**src/rtl/stepper_pulse_gen.sv**
```systemverilog
// Dual-axis STEP/DIR pulse generator: loads a move from the SCARA controller and
// emits lockstep STEP pulses to two drivers while tracking signed joint positions.
module stepper_pulse_gen #(
    parameter int STEP_W    = 32,
    parameter int POS_W     = 32,
    parameter int DIR_SETUP = 50,
    parameter int PULSE_HI  = 100,
    parameter int PULSE_LO  = 100
) (
    input  logic                    clk,
    input  logic                    reset,
    input  logic                    start,
    input  logic                    abort,
    input  logic [63:0]             m1_steps,
    input  logic [63:0]             m2_steps,
    input  logic                    dir1,
    input  logic                    dir2,
    output logic                    step1_out,
    output logic                    step2_out,
    output logic                    dir1_out,
    output logic                    dir2_out,
    output logic                    stepper_ready,
    output logic                    move_done,
    output logic                    sat,
    output logic signed [POS_W-1:0] pos1,
    output logic signed [POS_W-1:0] pos2
);

    localparam int T_MAX = (DIR_SETUP > PULSE_HI)
                         ? ((DIR_SETUP > PULSE_LO) ? DIR_SETUP : PULSE_LO)
                         : ((PULSE_HI  > PULSE_LO) ? PULSE_HI  : PULSE_LO);
    localparam int TMR_W = $clog2(T_MAX + 1);

    // Timers count down to zero, so each phase loads its length minus one.
    localparam logic [TMR_W-1:0] T_SETUP = TMR_W'(DIR_SETUP - 1);
    localparam logic [TMR_W-1:0] T_HI    = TMR_W'(PULSE_HI - 1);
    localparam logic [TMR_W-1:0] T_LO    = TMR_W'(PULSE_LO - 1);

    typedef enum logic [2:0] {
        S_IDLE,
        S_SETUP,
        S_HIGH,
        S_LOW,
        S_DONE
    } state_t;

    state_t             r_state;
    logic [TMR_W-1:0]   r_timer;
    logic [STEP_W-1:0]  r_cnt1;
    logic [STEP_W-1:0]  r_cnt2;
    logic [POS_W-1:0]   r_pos1;
    logic [POS_W-1:0]   r_pos2;
    logic               r_step1;
    logic               r_step2;
    logic               r_dir1;
    logic               r_dir2;
    logic               r_ready;
    logic               r_done;
    logic               r_sat;

    logic               w_ovf1;
    logic               w_ovf2;
    logic [STEP_W-1:0]  w_load1;
    logic [STEP_W-1:0]  w_load2;
    logic               w_act1;
    logic               w_act2;
    logic               w_tmr_zero;

    // Any set bit above the counter width clamps the count to all-ones.
    assign w_ovf1     = (m1_steps >> STEP_W) != 64'd0;
    assign w_ovf2     = (m2_steps >> STEP_W) != 64'd0;
    assign w_load1    = w_ovf1 ? '1 : m1_steps[STEP_W-1:0];
    assign w_load2    = w_ovf2 ? '1 : m2_steps[STEP_W-1:0];
    assign w_act1     = r_cnt1 != '0;
    assign w_act2     = r_cnt2 != '0;
    assign w_tmr_zero = r_timer == '0;

    // NOTE: every register here is assigned with <= so all state updates
    // within a cycle see the same pre-edge values, whatever the statement order.
    always_ff @(posedge clk or posedge reset) begin
        if (reset) begin
            r_state <= S_IDLE;
            r_timer <= '0;
            r_cnt1  <= '0;
            r_cnt2  <= '0;
            r_pos1  <= '0;
            r_pos2  <= '0;
            r_step1 <= 1'b0;
            r_step2 <= 1'b0;
            r_dir1  <= 1'b0;
            r_dir2  <= 1'b0;
            r_ready <= 1'b1;
            r_done  <= 1'b0;
            r_sat   <= 1'b0;
        end else begin
            r_done <= 1'b0;
            case (r_state)
                S_IDLE: begin
                    if (start && !abort) begin
                        r_cnt1  <= w_load1;
                        r_cnt2  <= w_load2;
                        r_dir1  <= dir1;
                        r_dir2  <= dir2;
                        r_sat   <= w_ovf1 | w_ovf2;
                        r_ready <= 1'b0;
                        r_timer <= T_SETUP;
                        r_state <= S_SETUP;
                    end
                end
                S_SETUP: begin
                    if (abort) begin
                        r_cnt1  <= '0;
                        r_cnt2  <= '0;
                        r_done  <= 1'b1;
                        r_state <= S_DONE;
                    end else if (!w_tmr_zero) begin
                        r_timer <= r_timer - TMR_W'(1);
                    end else if (!w_act1 && !w_act2) begin
                        r_done  <= 1'b1;
                        r_state <= S_DONE;
                    end else begin
                        r_step1 <= w_act1;
                        r_step2 <= w_act2;
                        r_timer <= T_HI;
                        r_state <= S_HIGH;
                    end
                end
                S_HIGH: begin
                    // An aborted pulse was never completed, so pos is left alone.
                    if (abort) begin
                        r_step1 <= 1'b0;
                        r_step2 <= 1'b0;
                        r_cnt1  <= '0;
                        r_cnt2  <= '0;
                        r_done  <= 1'b1;
                        r_state <= S_DONE;
                    end else if (!w_tmr_zero) begin
                        r_timer <= r_timer - TMR_W'(1);
                    end else begin
                        r_step1 <= 1'b0;
                        r_step2 <= 1'b0;
                        if (w_act1) begin
                            r_cnt1 <= r_cnt1 - STEP_W'(1);
                            r_pos1 <= r_dir1 ? r_pos1 + POS_W'(1) : r_pos1 - POS_W'(1);
                        end
                        if (w_act2) begin
                            r_cnt2 <= r_cnt2 - STEP_W'(1);
                            r_pos2 <= r_dir2 ? r_pos2 + POS_W'(1) : r_pos2 - POS_W'(1);
                        end
                        r_timer <= T_LO;
                        r_state <= S_LOW;
                    end
                end
                S_LOW: begin
                    if (abort) begin
                        r_cnt1  <= '0;
                        r_cnt2  <= '0;
                        r_done  <= 1'b1;
                        r_state <= S_DONE;
                    end else if (!w_tmr_zero) begin
                        r_timer <= r_timer - TMR_W'(1);
                    end else if (w_act1 || w_act2) begin
                        r_step1 <= w_act1;
                        r_step2 <= w_act2;
                        r_timer <= T_HI;
                        r_state <= S_HIGH;
                    end else begin
                        r_done  <= 1'b1;
                        r_state <= S_DONE;
                    end
                end
                S_DONE: begin
                    r_ready <= 1'b1;
                    r_state <= S_IDLE;
                end
                default: begin
                    r_step1 <= 1'b0;
                    r_step2 <= 1'b0;
                    r_ready <= 1'b1;
                    r_state <= S_IDLE;
                end
            endcase
        end
    end

    assign step1_out     = r_step1;
    assign step2_out     = r_step2;
    assign dir1_out      = r_dir1;
    assign dir2_out      = r_dir2;
    assign stepper_ready = r_ready;
    assign move_done     = r_done;
    assign sat           = r_sat;
    assign pos1          = r_pos1;
    assign pos2          = r_pos2;

endmodule

```
**config.mk**
```make
export PLATFORM = ihp-sg13g2
export DESIGN_NAME = stepper_pulse_gen
export DESIGN_NICKNAME = d
export VERILOG_FILES = /design/src/rtl/stepper_pulse_gen.sv
export SDC_FILE = /design/constraint.sdc
export NUM_CORES = 1
export LEC_CHECK = 0
export BUFFER_PORTS_ARGS = -buffer_cell sg13g2_buf_2
export CORE_MARGIN = 17
export CORE_UTILIZATION = 57
export CTS_CLUSTER_DIAMETER = 60
export DETAILED_ROUTE_END_ITERATION = 7
export HOLD_SLACK_MARGIN = 0.12
export PLACE_DENSITY = 0.86
export REMOVE_ABC_BUFFERS = 1
export SLEW_MARGIN = 10
export SYNTH_ARGS = -nofsm -noshare
export SYNTH_HDL_FRONTEND = slang
export SYNTH_SLANG_ARGS = --single-unit
export TNS_END_PERCENT = 100
```
**constraint.sdc**
```tcl
create_clock -name clk -period 3.5 [get_ports clk]
set_clock_uncertainty 0.05 [all_clocks]
set_input_delay 0.525 -clock clk [delete_from_list [all_inputs] [get_ports clk]]
set_output_delay 0.525 -clock clk [all_outputs]
set_load 0.01 [all_outputs]
```
==> results.sh, run 1 <==
export IMPL_outcome="finished with violations"
export IMPL_failed_checks="fanout limit"
export IMPL_root_buffer="buf_8"
export IMPL_regArea_mm2=0.00710
export IMPL_start_kind="flip-flop"
export IMPL_row_count=46
export IMPL_vias=9507
export IMPL_core_area_mm2=0.0306
export IMPL_clk_latency_ns=0.38
export IMPL_cts_setup_buffers=0
export IMPL_diodes=0
export IMPL_fin_crit_sh_pct=62.7
export IMPL_p_leak_nw=769
export IMPL_slew_headroom_pct=82.0
export IMPL_cts_sinks=145
export IMPL_cts_repair_resized=0
export IMPL_grt_pass1_wl_um=60700
export IMPL_cp_data_required_time_ns=3.70
export IMPL_taps=0
export IMPL_cts_tree="built"
export IMPL_tns_ns=0
export IMPL_maxCapViolCount=0
export IMPL_r2r_start="r_timer[0]"
export IMPL_cpMostUsedCell="buf_1"
export IMPL_synth_area_per_cell_um2=14.8
export IMPL_grt_max_degree=17
export IMPL_drt_antenna_violating_nets=0
export IMPL_dpl_instance_area_mm2=0.0191
export IMPL_drv_fanout=1
export IMPL_layout_drive_gt1_share_pct=18.8
export IMPL_synth_yosys_seq_area_share_pct=39.9
export IMPL_ys_top_cells_by_count="187 x o21ai_1, 145 x dfrbpq_1, 85 x nor2_1"
export IMPL_powerDensity_mw_per_mm2=254
export IMPL_syn_instance_count=1202
export IMPL_hold_class="reg2reg"
export IMPL_whs_ns=0.231
export IMPL_layoutNonFillerInstCount=1447
export IMPL_grt_total_usage_pct=11.3
export IMPL_worst_pin_slew_ns=0.451
export IMPL_ctsHoldBuffers=0
export IMPL_antenna_found_initial=0
export IMPL_clk_pin_slew_ns=0.02
export IMPL_ys_ff_latch=145
export IMPL_routed_wl_um=38300
export IMPL_synth_area_leaders="dfrbpq_1 40%, o21ai_1 9.5%, a21oi_1 4.3%"
export IMPL_hpwl_um=29400
export IMPL_cp_arrival_ns=2.40
export IMPL_grt_setup_unrepaired="no"
export IMPL_p_total_mw=5.24
export IMPL_clock_path_buffers=3
export IMPL_area_growth_pct=15.9
export IMPL_critical_path_class="reg2reg"
export IMPL_cp_end_kind="flip-flop"
export IMPL_setup_violations=0
export IMPL_synth_top_cell_area_share_pct=39.9
export IMPL_fp_dieW_um=211
export IMPL_cts_buffers=49
export IMPL_multiInputGateArea_mm2=0.00913
export IMPL_synth_cell_types=36
export IMPL_drcViolationCount=0
export IMPL_synth_warnings=1
export IMPL_critPathMaxStageDelay_ns=0.30
export IMPL_drtIter0Drc=588
export IMPL_first_global_vias=9313
export IMPL_final_cell_area_mm2=0.0206
export IMPL_htreeDepth=5
export IMPL_crit_path_start="r_timer[0]"
export IMPL_gr_total_overflow=0
export IMPL_place_inst=1383
export IMPL_cp_max_fo=8
export IMPL_start_util_pct=58.1
export IMPL_synth_flop_cell="dfrbpq_1"
export IMPL_wl_per_cell_um=26.5
export IMPL_post_drt_via_cell_ratio=6.57
export IMPL_fin_crit_ns=2.19
export IMPL_nFillCells=1465
export IMPL_slowest_stage="or4_1"
export IMPL_yosysMostFrequentCell="o21ai_1"
export IMPL_nNetsFinal=1568
export IMPL_max_freq_ghz=0.456
export IMPL_slew_violations=0
export IMPL_firstDrtPassIters=5
export IMPL_netlist_area_mm2=0.0178
export IMPL_yosysTopAreaCell="dfrbpq_1"
export IMPL_crit_buf_inv=3
export IMPL_min_from="pos1[31]"
export IMPL_ios=205
export IMPL_die_area_mm2=0.0444
export IMPL_gp_congestion=0.611
export IMPL_hold_viol_final=0
export IMPL_port_buffer_count=204
export IMPL_path_cells="or4_1, nor4_2, nor3_1, or3_1, a21o_1, buf_1, buf_1, buf_1, o21ai_1, nand2b_1"
export IMPL_ir_worst_vdd_mv=1.97
export IMPL_critical_path_top_delay_family="simple AND/OR/NAND/NOR gates"
export IMPL_floorplan_die_height_um=211
-- state kept, by name, indices dropped and copies added (netlist names) --
name and flops:
move_done 1, r_cnt2 32, r_cnt1 32, sat 1
dir2_out 1, step2_out 1, pos2 32, stepper_ready 1
dir1_out 1, r_state 3, pos1 32, step1_out 1
r_timer 7
-- cell usage in the layout, fill, tap and decap left out, drive strengths merged --
cell and n:
a21o 25, a21oi 88, a22oi 35, and2 30
and3 15, and4 28, buf 359, dfrbpq 145
inv 52, mux2 14, nand2 51, nand2b 49
nand3 19, nand3b 9, nand4 25, nor2 86
nor2b 17, nor3 44, nor4 59, o21ai 187
or2 17, or3 9, or4 16, xnor2 42
xor2 26
-- where the power goes --
| group | internal (mW) | switching (mW) |
|---|---|---|
| Clock | 1.37 | 0.602 |
| Sequential | 2.53 | 0.141 |
| Combinational | 0.255 | 0.349 |
| Total | 4.15 | 1.09 |
-- stage by stage --
stage          util, %  worst slack [ns]
2_1_floorplan        -             0.244
3_3_place_gp      62.2              1.39
3_5_place_dp      62.2              1.27
4_1_cts           67.4              1.32
5_1_grt           67.4              1.13
6_report          67.4              1.31
-- cells by family after synthesis --
logic type / count (synthesis) / synth area share (%)
and+or+nand+nor: 474 / 26.3
buffers and inverters: 166 / 8.83
DFF: 145 / 39.9
xor gates and xnor gates: 68 / 5.54
muxes: 14 / 1.43
AOI/OAI and AO/OA: 335 / 18.1
-- routing by layer --
layer	track usage, %	part of all wire [%]	wire length [µm]	vias up
Metal1	-	-	-	4837
Metal4	0.219	4.9	1900	0
Metal2	28.9	51	19600	4321
Metal3	17.4	44	16900	349
Metal5	0	0	0	-
-- final timing paths --
path,end,slack (ns),cells past startpoint
setup reg to reg,r_cnt1[11],1.31,10
hold / removal,pos1[31],0.23,1
min in group asynchronous,move_done,0.40,2
max in group asynchronous,pos2[3],2.22,5
hold reg to reg,pos1[31],0.23,1
setup / recovery,r_cnt1[11],1.31,10
-- layout make-up --
class                   instances  area share, %
clock inverters                15          0.396
clock buffers                  49           7.29
repair buffers                310           12.7
multi-input cells             891           44.2
inverters                      37          0.976
flip-flops and latches        145           34.4
(Power assumes the default switching activity.)
==> run 2, diff against run 1 <==
- CORE_UTILIZATION: 57 -> 52
- PLACE_DENSITY: 0.86 -> 0.83
- clock period: 3.5 -> 1.9 ns (I/O delays scaled with it)
==> run 2 against run 1 <==
Against the previous run:
- the run still ends with fanout limit unresolved
- flip-flop and latch count stayed put
- via count is 2.8% higher
- largest power group unchanged
- hold slack worse by 0.075 ns
- combinational power is 92% higher
- sequential share of layout area is 0.78 points lower
- critical endpoint is now r_cnt2[19]
- critical path depth is 1 lower
==> results.sh, run 2 (synthesized netlist as in run 1, its figures left out) <==
export IMPL_cpMostUsedCell="o21ai_1"
export IMPL_hpwl_um=30100
export IMPL_clk_pin_slew_ns=0.02
export IMPL_cts_tree="built"
export IMPL_grt_max_degree=17
export IMPL_first_global_vias=9633
export IMPL_clock_path_buffers=3
export IMPL_grt_pass1_wl_um=62000
export IMPL_critical_path_top_delay_family="simple AND/OR/NAND/NOR gates"
export IMPL_gp_congestion=0.616
export IMPL_vias=9776
export IMPL_final_cell_area_mm2=0.0211
export IMPL_slowest_stage="or4_1"
export IMPL_cts_buffers=49
export IMPL_outcome="finished with violations"
export IMPL_fp_dieW_um=219
export IMPL_layout_common_cells="220 x buf_2, 187 x o21ai_1, 145 x dfrbpq_1, 118 x buf_1"
export IMPL_cp_max_fo=8
export IMPL_layout_commonest_cell="buf_2"
export IMPL_clk_latency_ns=0.37
export IMPL_slew_violations=0
export IMPL_dpl_instance_area_mm2=0.0194
export IMPL_routed_wl_um=39000
export IMPL_fin_crit_ns=1.77
export IMPL_nNetsFinal=1607
export IMPL_grt_total_usage_pct=10.6
export IMPL_critical_path_class="reg2reg"
export IMPL_drv_fanout=1
export IMPL_root_buffer="buf_8"
export IMPL_layout_drive_gt1_share_pct=20.3
export IMPL_critPathMaxStageDelay_ns=0.29
export IMPL_htreeDepth=5
export IMPL_die_area_mm2=0.0480
export IMPL_core_area_mm2=0.0334
export IMPL_hold_viol_final=0
export IMPL_taps=0
export IMPL_port_buffer_count=204
export IMPL_max_freq_ghz=0.565
export IMPL_gr_total_overflow=0
export IMPL_slew_headroom_pct=87.3
export IMPL_regArea_mm2=0.00710
export IMPL_cp_end_kind="flip-flop"
export IMPL_nFillCells=1682
export IMPL_fin_crit_sh_pct=93.1
export IMPL_row_count=48
export IMPL_ios=205
export IMPL_drtIter0Drc=664
export IMPL_hold_class="in2reg"
export IMPL_worst_pin_slew_ns=0.318
export IMPL_powerDensity_mw_per_mm2=459
export IMPL_multiInputGateArea_mm2=0.00919
export IMPL_p_leak_nw=917
export IMPL_area_growth_pct=18.6
export IMPL_maxCapViolCount=0
export IMPL_grt_setup_unrepaired="no"
export IMPL_start_util_pct=53.3
export IMPL_diodes=0
export IMPL_cp_data_required_time_ns=2.08
export IMPL_post_drt_via_cell_ratio=6.58
export IMPL_failed_checks="fanout limit"
export IMPL_layoutNonFillerInstCount=1486
export IMPL_ir_worst_vdd_mv=6.59
export IMPL_start_kind="flip-flop"
export IMPL_firstDrtPassIters=5
export IMPL_path_cells="or4_1, nor4_2, nor3_1, or3_1, or2_1, buf_4, buf_1, o21ai_1, o21ai_1"
export IMPL_cp_arrival_ns=1.95
export IMPL_floorplan_die_height_um=219
export IMPL_antenna_found_initial=0
export IMPL_tns_ns=0
export IMPL_place_inst=1418
export IMPL_crit_buf_inv=2
export IMPL_setup_violations=0
export IMPL_wl_per_cell_um=26.2
export IMPL_drt_antenna_violating_nets=0
export IMPL_cts_sinks=145
export IMPL_drcViolationCount=0
==> run 2: cell type report <==
| class | instances | share of cell area (%) |
|---|---|---|
| Clock buffer | 49 | 7.12 |
| Clock inverter | 15 | 0.387 |
| Inverter | 37 | 0.953 |
| Multi-Input combinational cell | 891 | 43.5 |
| Sequential cell | 145 | 33.6 |
| Timing Repair Buffer | 349 | 14.4 |
==> run 2: where the power goes <==
group          internal (mW)  switching, mW
Combinational          0.505          0.656
Sequential              4.66          0.257
Clock                   2.52           1.11
==> run 2: worst register-to-register path, stage by stage (launching register included) <==
cell	delay [ns]
dfrbpq_1	0.21
or4_1	0.30
nor4_2	0.15
nor3_1	0.08
or3_1	0.22
or2_1	0.17
buf_4	0.11
buf_1	0.15
o21ai_1	0.13
o21ai_1	0.08
==> run 2: final timing paths <==
| check | start | end | slack [ns] | depth (start not counted) |
|---|---|---|---|---|
| min in group asynchronous | reset | pos1[0] | 0.28 | 2 |
| hold reg to reg | pos1[31] | pos1[31] | 0.23 | 1 |
| setup reg to reg | r_timer[0] | r_cnt2[19] | 0.13 | 9 |
| max in group asynchronous | reset | r_cnt2[2] | 0.96 | 5 |
| hold / removal | m1_steps[31] | r_cnt1[31] | 0.16 | 3 |
| setup / recovery | r_timer[0] | r_cnt2[19] | 0.13 | 9 |
==> run 2: layer usage <==
layer | up-vias | wire (µm) | track usage [%]
Metal4 | 6 | 1580 | 0.0183
Metal2 | 4504 | 20300 | 27.3
Metal5 | - | 11 | 0
Metal1 | 4920 | - | -
Metal3 | 346 | 17100 | 16.4
==> run 2: repair_timing <==
action,CTS,global route
endpoints found under the setup margin,0,26
endpoints found under the hold margin,5,0
resized for setup,0,10
setup buffers,0,0
hold buffers,4,0
==> run 2: through the flow <==
step / worst slack [ns] / power (mW) / hold slack [ns] / utilization (%)
floorplan: -1.12 / 5.64 / 0.218 / -
global placement: 0.153 / 6.00 / 0.221 / 58.1
detailed placement: 0.0776 / 6.06 / 0.222 / 58.1
CTS: 0.0533 / 9.70 / 0.144 / 63.0
global route: 0.0222 / 10.0 / 0.148 / 63.2
finish: 0.131 / 9.70 / 0.156 / 63.2
==> run 3, diff against run 2 <==
- CORE_UTILIZATION: 52 -> 45
- GPL_TIMING_DRIVEN: unset -> 0
- PLACE_DENSITY: 0.83 -> 0.74
==> run 3 against run 2 <==
Against the previous run:
- the flow still finishes with violations (fanout limit)
- critical path type unchanged
- largest power group unchanged
- non-clock buffer count is 7 lower
- fmax is 3.8% lower
- combinational power is 5% higher
- highest routed layer is now Metal4
==> results.sh, run 3 (synthesized netlist as in run 1, its figures left out) <==
export IMPL_power_frac_seq_pct=50.0
export IMPL_drcViolationCount=0
export IMPL_max_freq_ghz=0.544
export IMPL_firstDrtPassIters=4
export IMPL_clk_latency_ns=0.37
export IMPL_hold_class="in2reg"
export IMPL_layout_drive_gt1_share_pct=22.7
export IMPL_diodes=0
export IMPL_outcome="finished with violations"
export IMPL_drv_fanout=1
export IMPL_clk_pin_slew_ns=0.03
export IMPL_routed_wl_metal3_um=18600
export IMPL_internal_power_mw=7.70
export IMPL_antenna_found_initial=0
export IMPL_slew_violations=0
export IMPL_dpl_instance_area_mm2=0.0192
export IMPL_area_growth_pct=19.2
export IMPL_floorplan_die_height_um=233
export IMPL_die_area_mm2=0.0543
export IMPL_pwr_share_clk_pct=37.5
export IMPL_r2r_slack_ns=0.06
export IMPL_row_count=52
export IMPL_nNetsFinal=1600
export IMPL_fin_crit_sh_pct=96.8
export IMPL_powerDensity_mw_per_mm2=462
export IMPL_htreeDepth=5
export IMPL_clock_path_buffers=3
export IMPL_grt_total_usage_pct=10.0
export IMPL_cp_data_required_time_ns=2.10
export IMPL_routed_wl_um=42100
export IMPL_layout_commonest_cell="buf_2"
export IMPL_drtIter0Drc=626
export IMPL_maxCapViolCount=0
export IMPL_r2r_cells=9
export IMPL_timing_rr_end="r_cnt1[18]"
export IMPL_taps=0
export IMPL_dr_wl_metal4_um=1480
export IMPL_cp_max_fo=8
export IMPL_layoutNonFillerInstCount=1479
export IMPL_min_to="r_cnt2[11]"
export IMPL_wl_metal2_um=22000
export IMPL_hold_depth=4
export IMPL_place_inst=1398
export IMPL_nFillCells=2196
export IMPL_cp_end_kind="flip-flop"
export IMPL_vias=9761
export IMPL_p_total_mw=9.81
export IMPL_final_cell_area_mm2=0.0212
export IMPL_worst_pin_slew_ns=0.431
export IMPL_gr_total_overflow=0
export IMPL_cts_buffers=49
export IMPL_start_kind="flip-flop"
export IMPL_cp_arrival_ns=2.04
export IMPL_ios=205
export IMPL_p_comb_share_pct=12.5
export IMPL_grt_setup_unrepaired="yes"
export IMPL_core_area_mm2=0.0390
export IMPL_setup_violations=0
export IMPL_critical_path_class="reg2reg"
export IMPL_root_buffer="buf_8"
export IMPL_gp_congestion=0.596
export IMPL_ir_worst_vdd_mv=7.20
export IMPL_slew_headroom_pct=82.8
export IMPL_start_util_pct=45.7
export IMPL_min_from="m2_steps[11]"
export IMPL_p_sw_mw=2.11
export IMPL_drt_antenna_violating_nets=0
export IMPL_swShare_pct=21.5
export IMPL_wl_per_cell_um=28.5
export IMPL_post_drt_via_cell_ratio=6.60
export IMPL_layout_common_cells="224 x buf_2, 187 x o21ai_1, 144 x dfrbpq_1, 98 x buf_1"
export IMPL_r2r_start="r_cnt1[14]"
export IMPL_grt_pass1_wl_um=65200
export IMPL_first_global_vias=9776
export IMPL_failed_checks="fanout limit"
export IMPL_port_buffer_count=204
export IMPL_p_leak_nw=1240
export IMPL_hold_viol_final=0
export IMPL_hpwl_um=31600
export IMPL_fp_dieW_um=233
export IMPL_cts_sinks=145
export IMPL_grt_max_degree=17
export IMPL_fin_crit_ns=1.84
export IMPL_cts_tree="built"
-- run 3: cell count changes in the layout (fill, tap and decap cells not counted), moves of 3 or more --
cell / delta
nor3_2: +4
buf_4: +11
nor3_1: -4
nor4_2: +4
and4_1: -3
buf_1: -20
and4_2: +3
nor4_1: -4
buf_2: +4
-- run 3: power by group through the flow --
| stage | clock network (mW) | registers, mW | logic [mW] |
|---|---|---|---|
| floorplan | 0 | 4.93 | 0.709 |
| global placement | 0 | 5.01 | 0.998 |
| detailed placement | 0 | 4.91 | 1.14 |
| CTS | 3.71 | 4.89 | 1.18 |
| global route | 3.87 | 4.95 | 1.35 |
| finish | 3.68 | 4.91 | 1.22 |
-- run 3: worst max-delay path, cell delays in order, from the launching register on --
cell and delay (ns):
dfrbpq_1 0.21, nor4_2 0.19, and4_1 0.22, and4_2 0.23
buf_4 0.14, a21o_1 0.13, buf_1 0.17, buf_2 0.18
a21o_1 0.10, a21o_1 0.10
-- run 3: through the flow --
stage / TNS (ns) / utilization, % / setup WS (ns) / hold slack [ns]
after floorplan: -270.49 / - / -1.12 / 0.218
after global placement: -623.94 / 46.9 / -2.60 / 0.223
after detailed placement: -27.50 / 49.2 / -0.559 / 0.225
after CTS: -0.00484 / 53.8 / -0.00484 / 0.134
after global routing: -0.0891 / 54.5 / -0.0236 / 0.142
final: 0 / 54.5 / 0.0610 / 0.164
-- run 3: worst max path at each step --
stage	from	to	slack, ns
after floorplan	reset	dir1_out	-1.12
after global placement	abort	r_cnt1[18]	-2.60
after detailed placement	abort	pos2[30]	-0.56
after CTS	r_cnt1[14]	r_cnt1[16]	-0.005
after global routing	r_cnt1[14]	r_timer[1]	-0.02
final	r_cnt1[14]	r_cnt1[18]	0.06
-- run 3: what timing repair did --
| item | 4_1_cts | 5_1_grt |
|---|---|---|
| gates resized for setup | 34 | 42 |
| hold buffers | 4 | 0 |
| pin swaps | 6 | 12 |
| setup buffers | 7 | 8 |
| setup endpoints to repair | 114 | 79 |
| endpoints found under the hold margin | 6 | 0 |
-- run 3: cell type report --
type | count | area [µm²] | share of cell area (%)
multi-input combinational | 891 | 9290 | 43.8
sequential | 145 | 7110 | 33.5
timing repair buffer | 342 | 3050 | 14.4
clock buffer | 49 | 1500 | 7.08
inverter | 37 | 201 | 0.949
clock inverter | 15 | 81.6 | 0.385
-- run 3: routing by layer --
| layer | share of wire, % | track usage [%] |
|---|---|---|
| Metal3 | 44 | 15.9 |
| Metal4 | 3.5 | 0.192 |
| Metal2 | 52 | 25.0 |
| Metal5 | 0 | 0 |
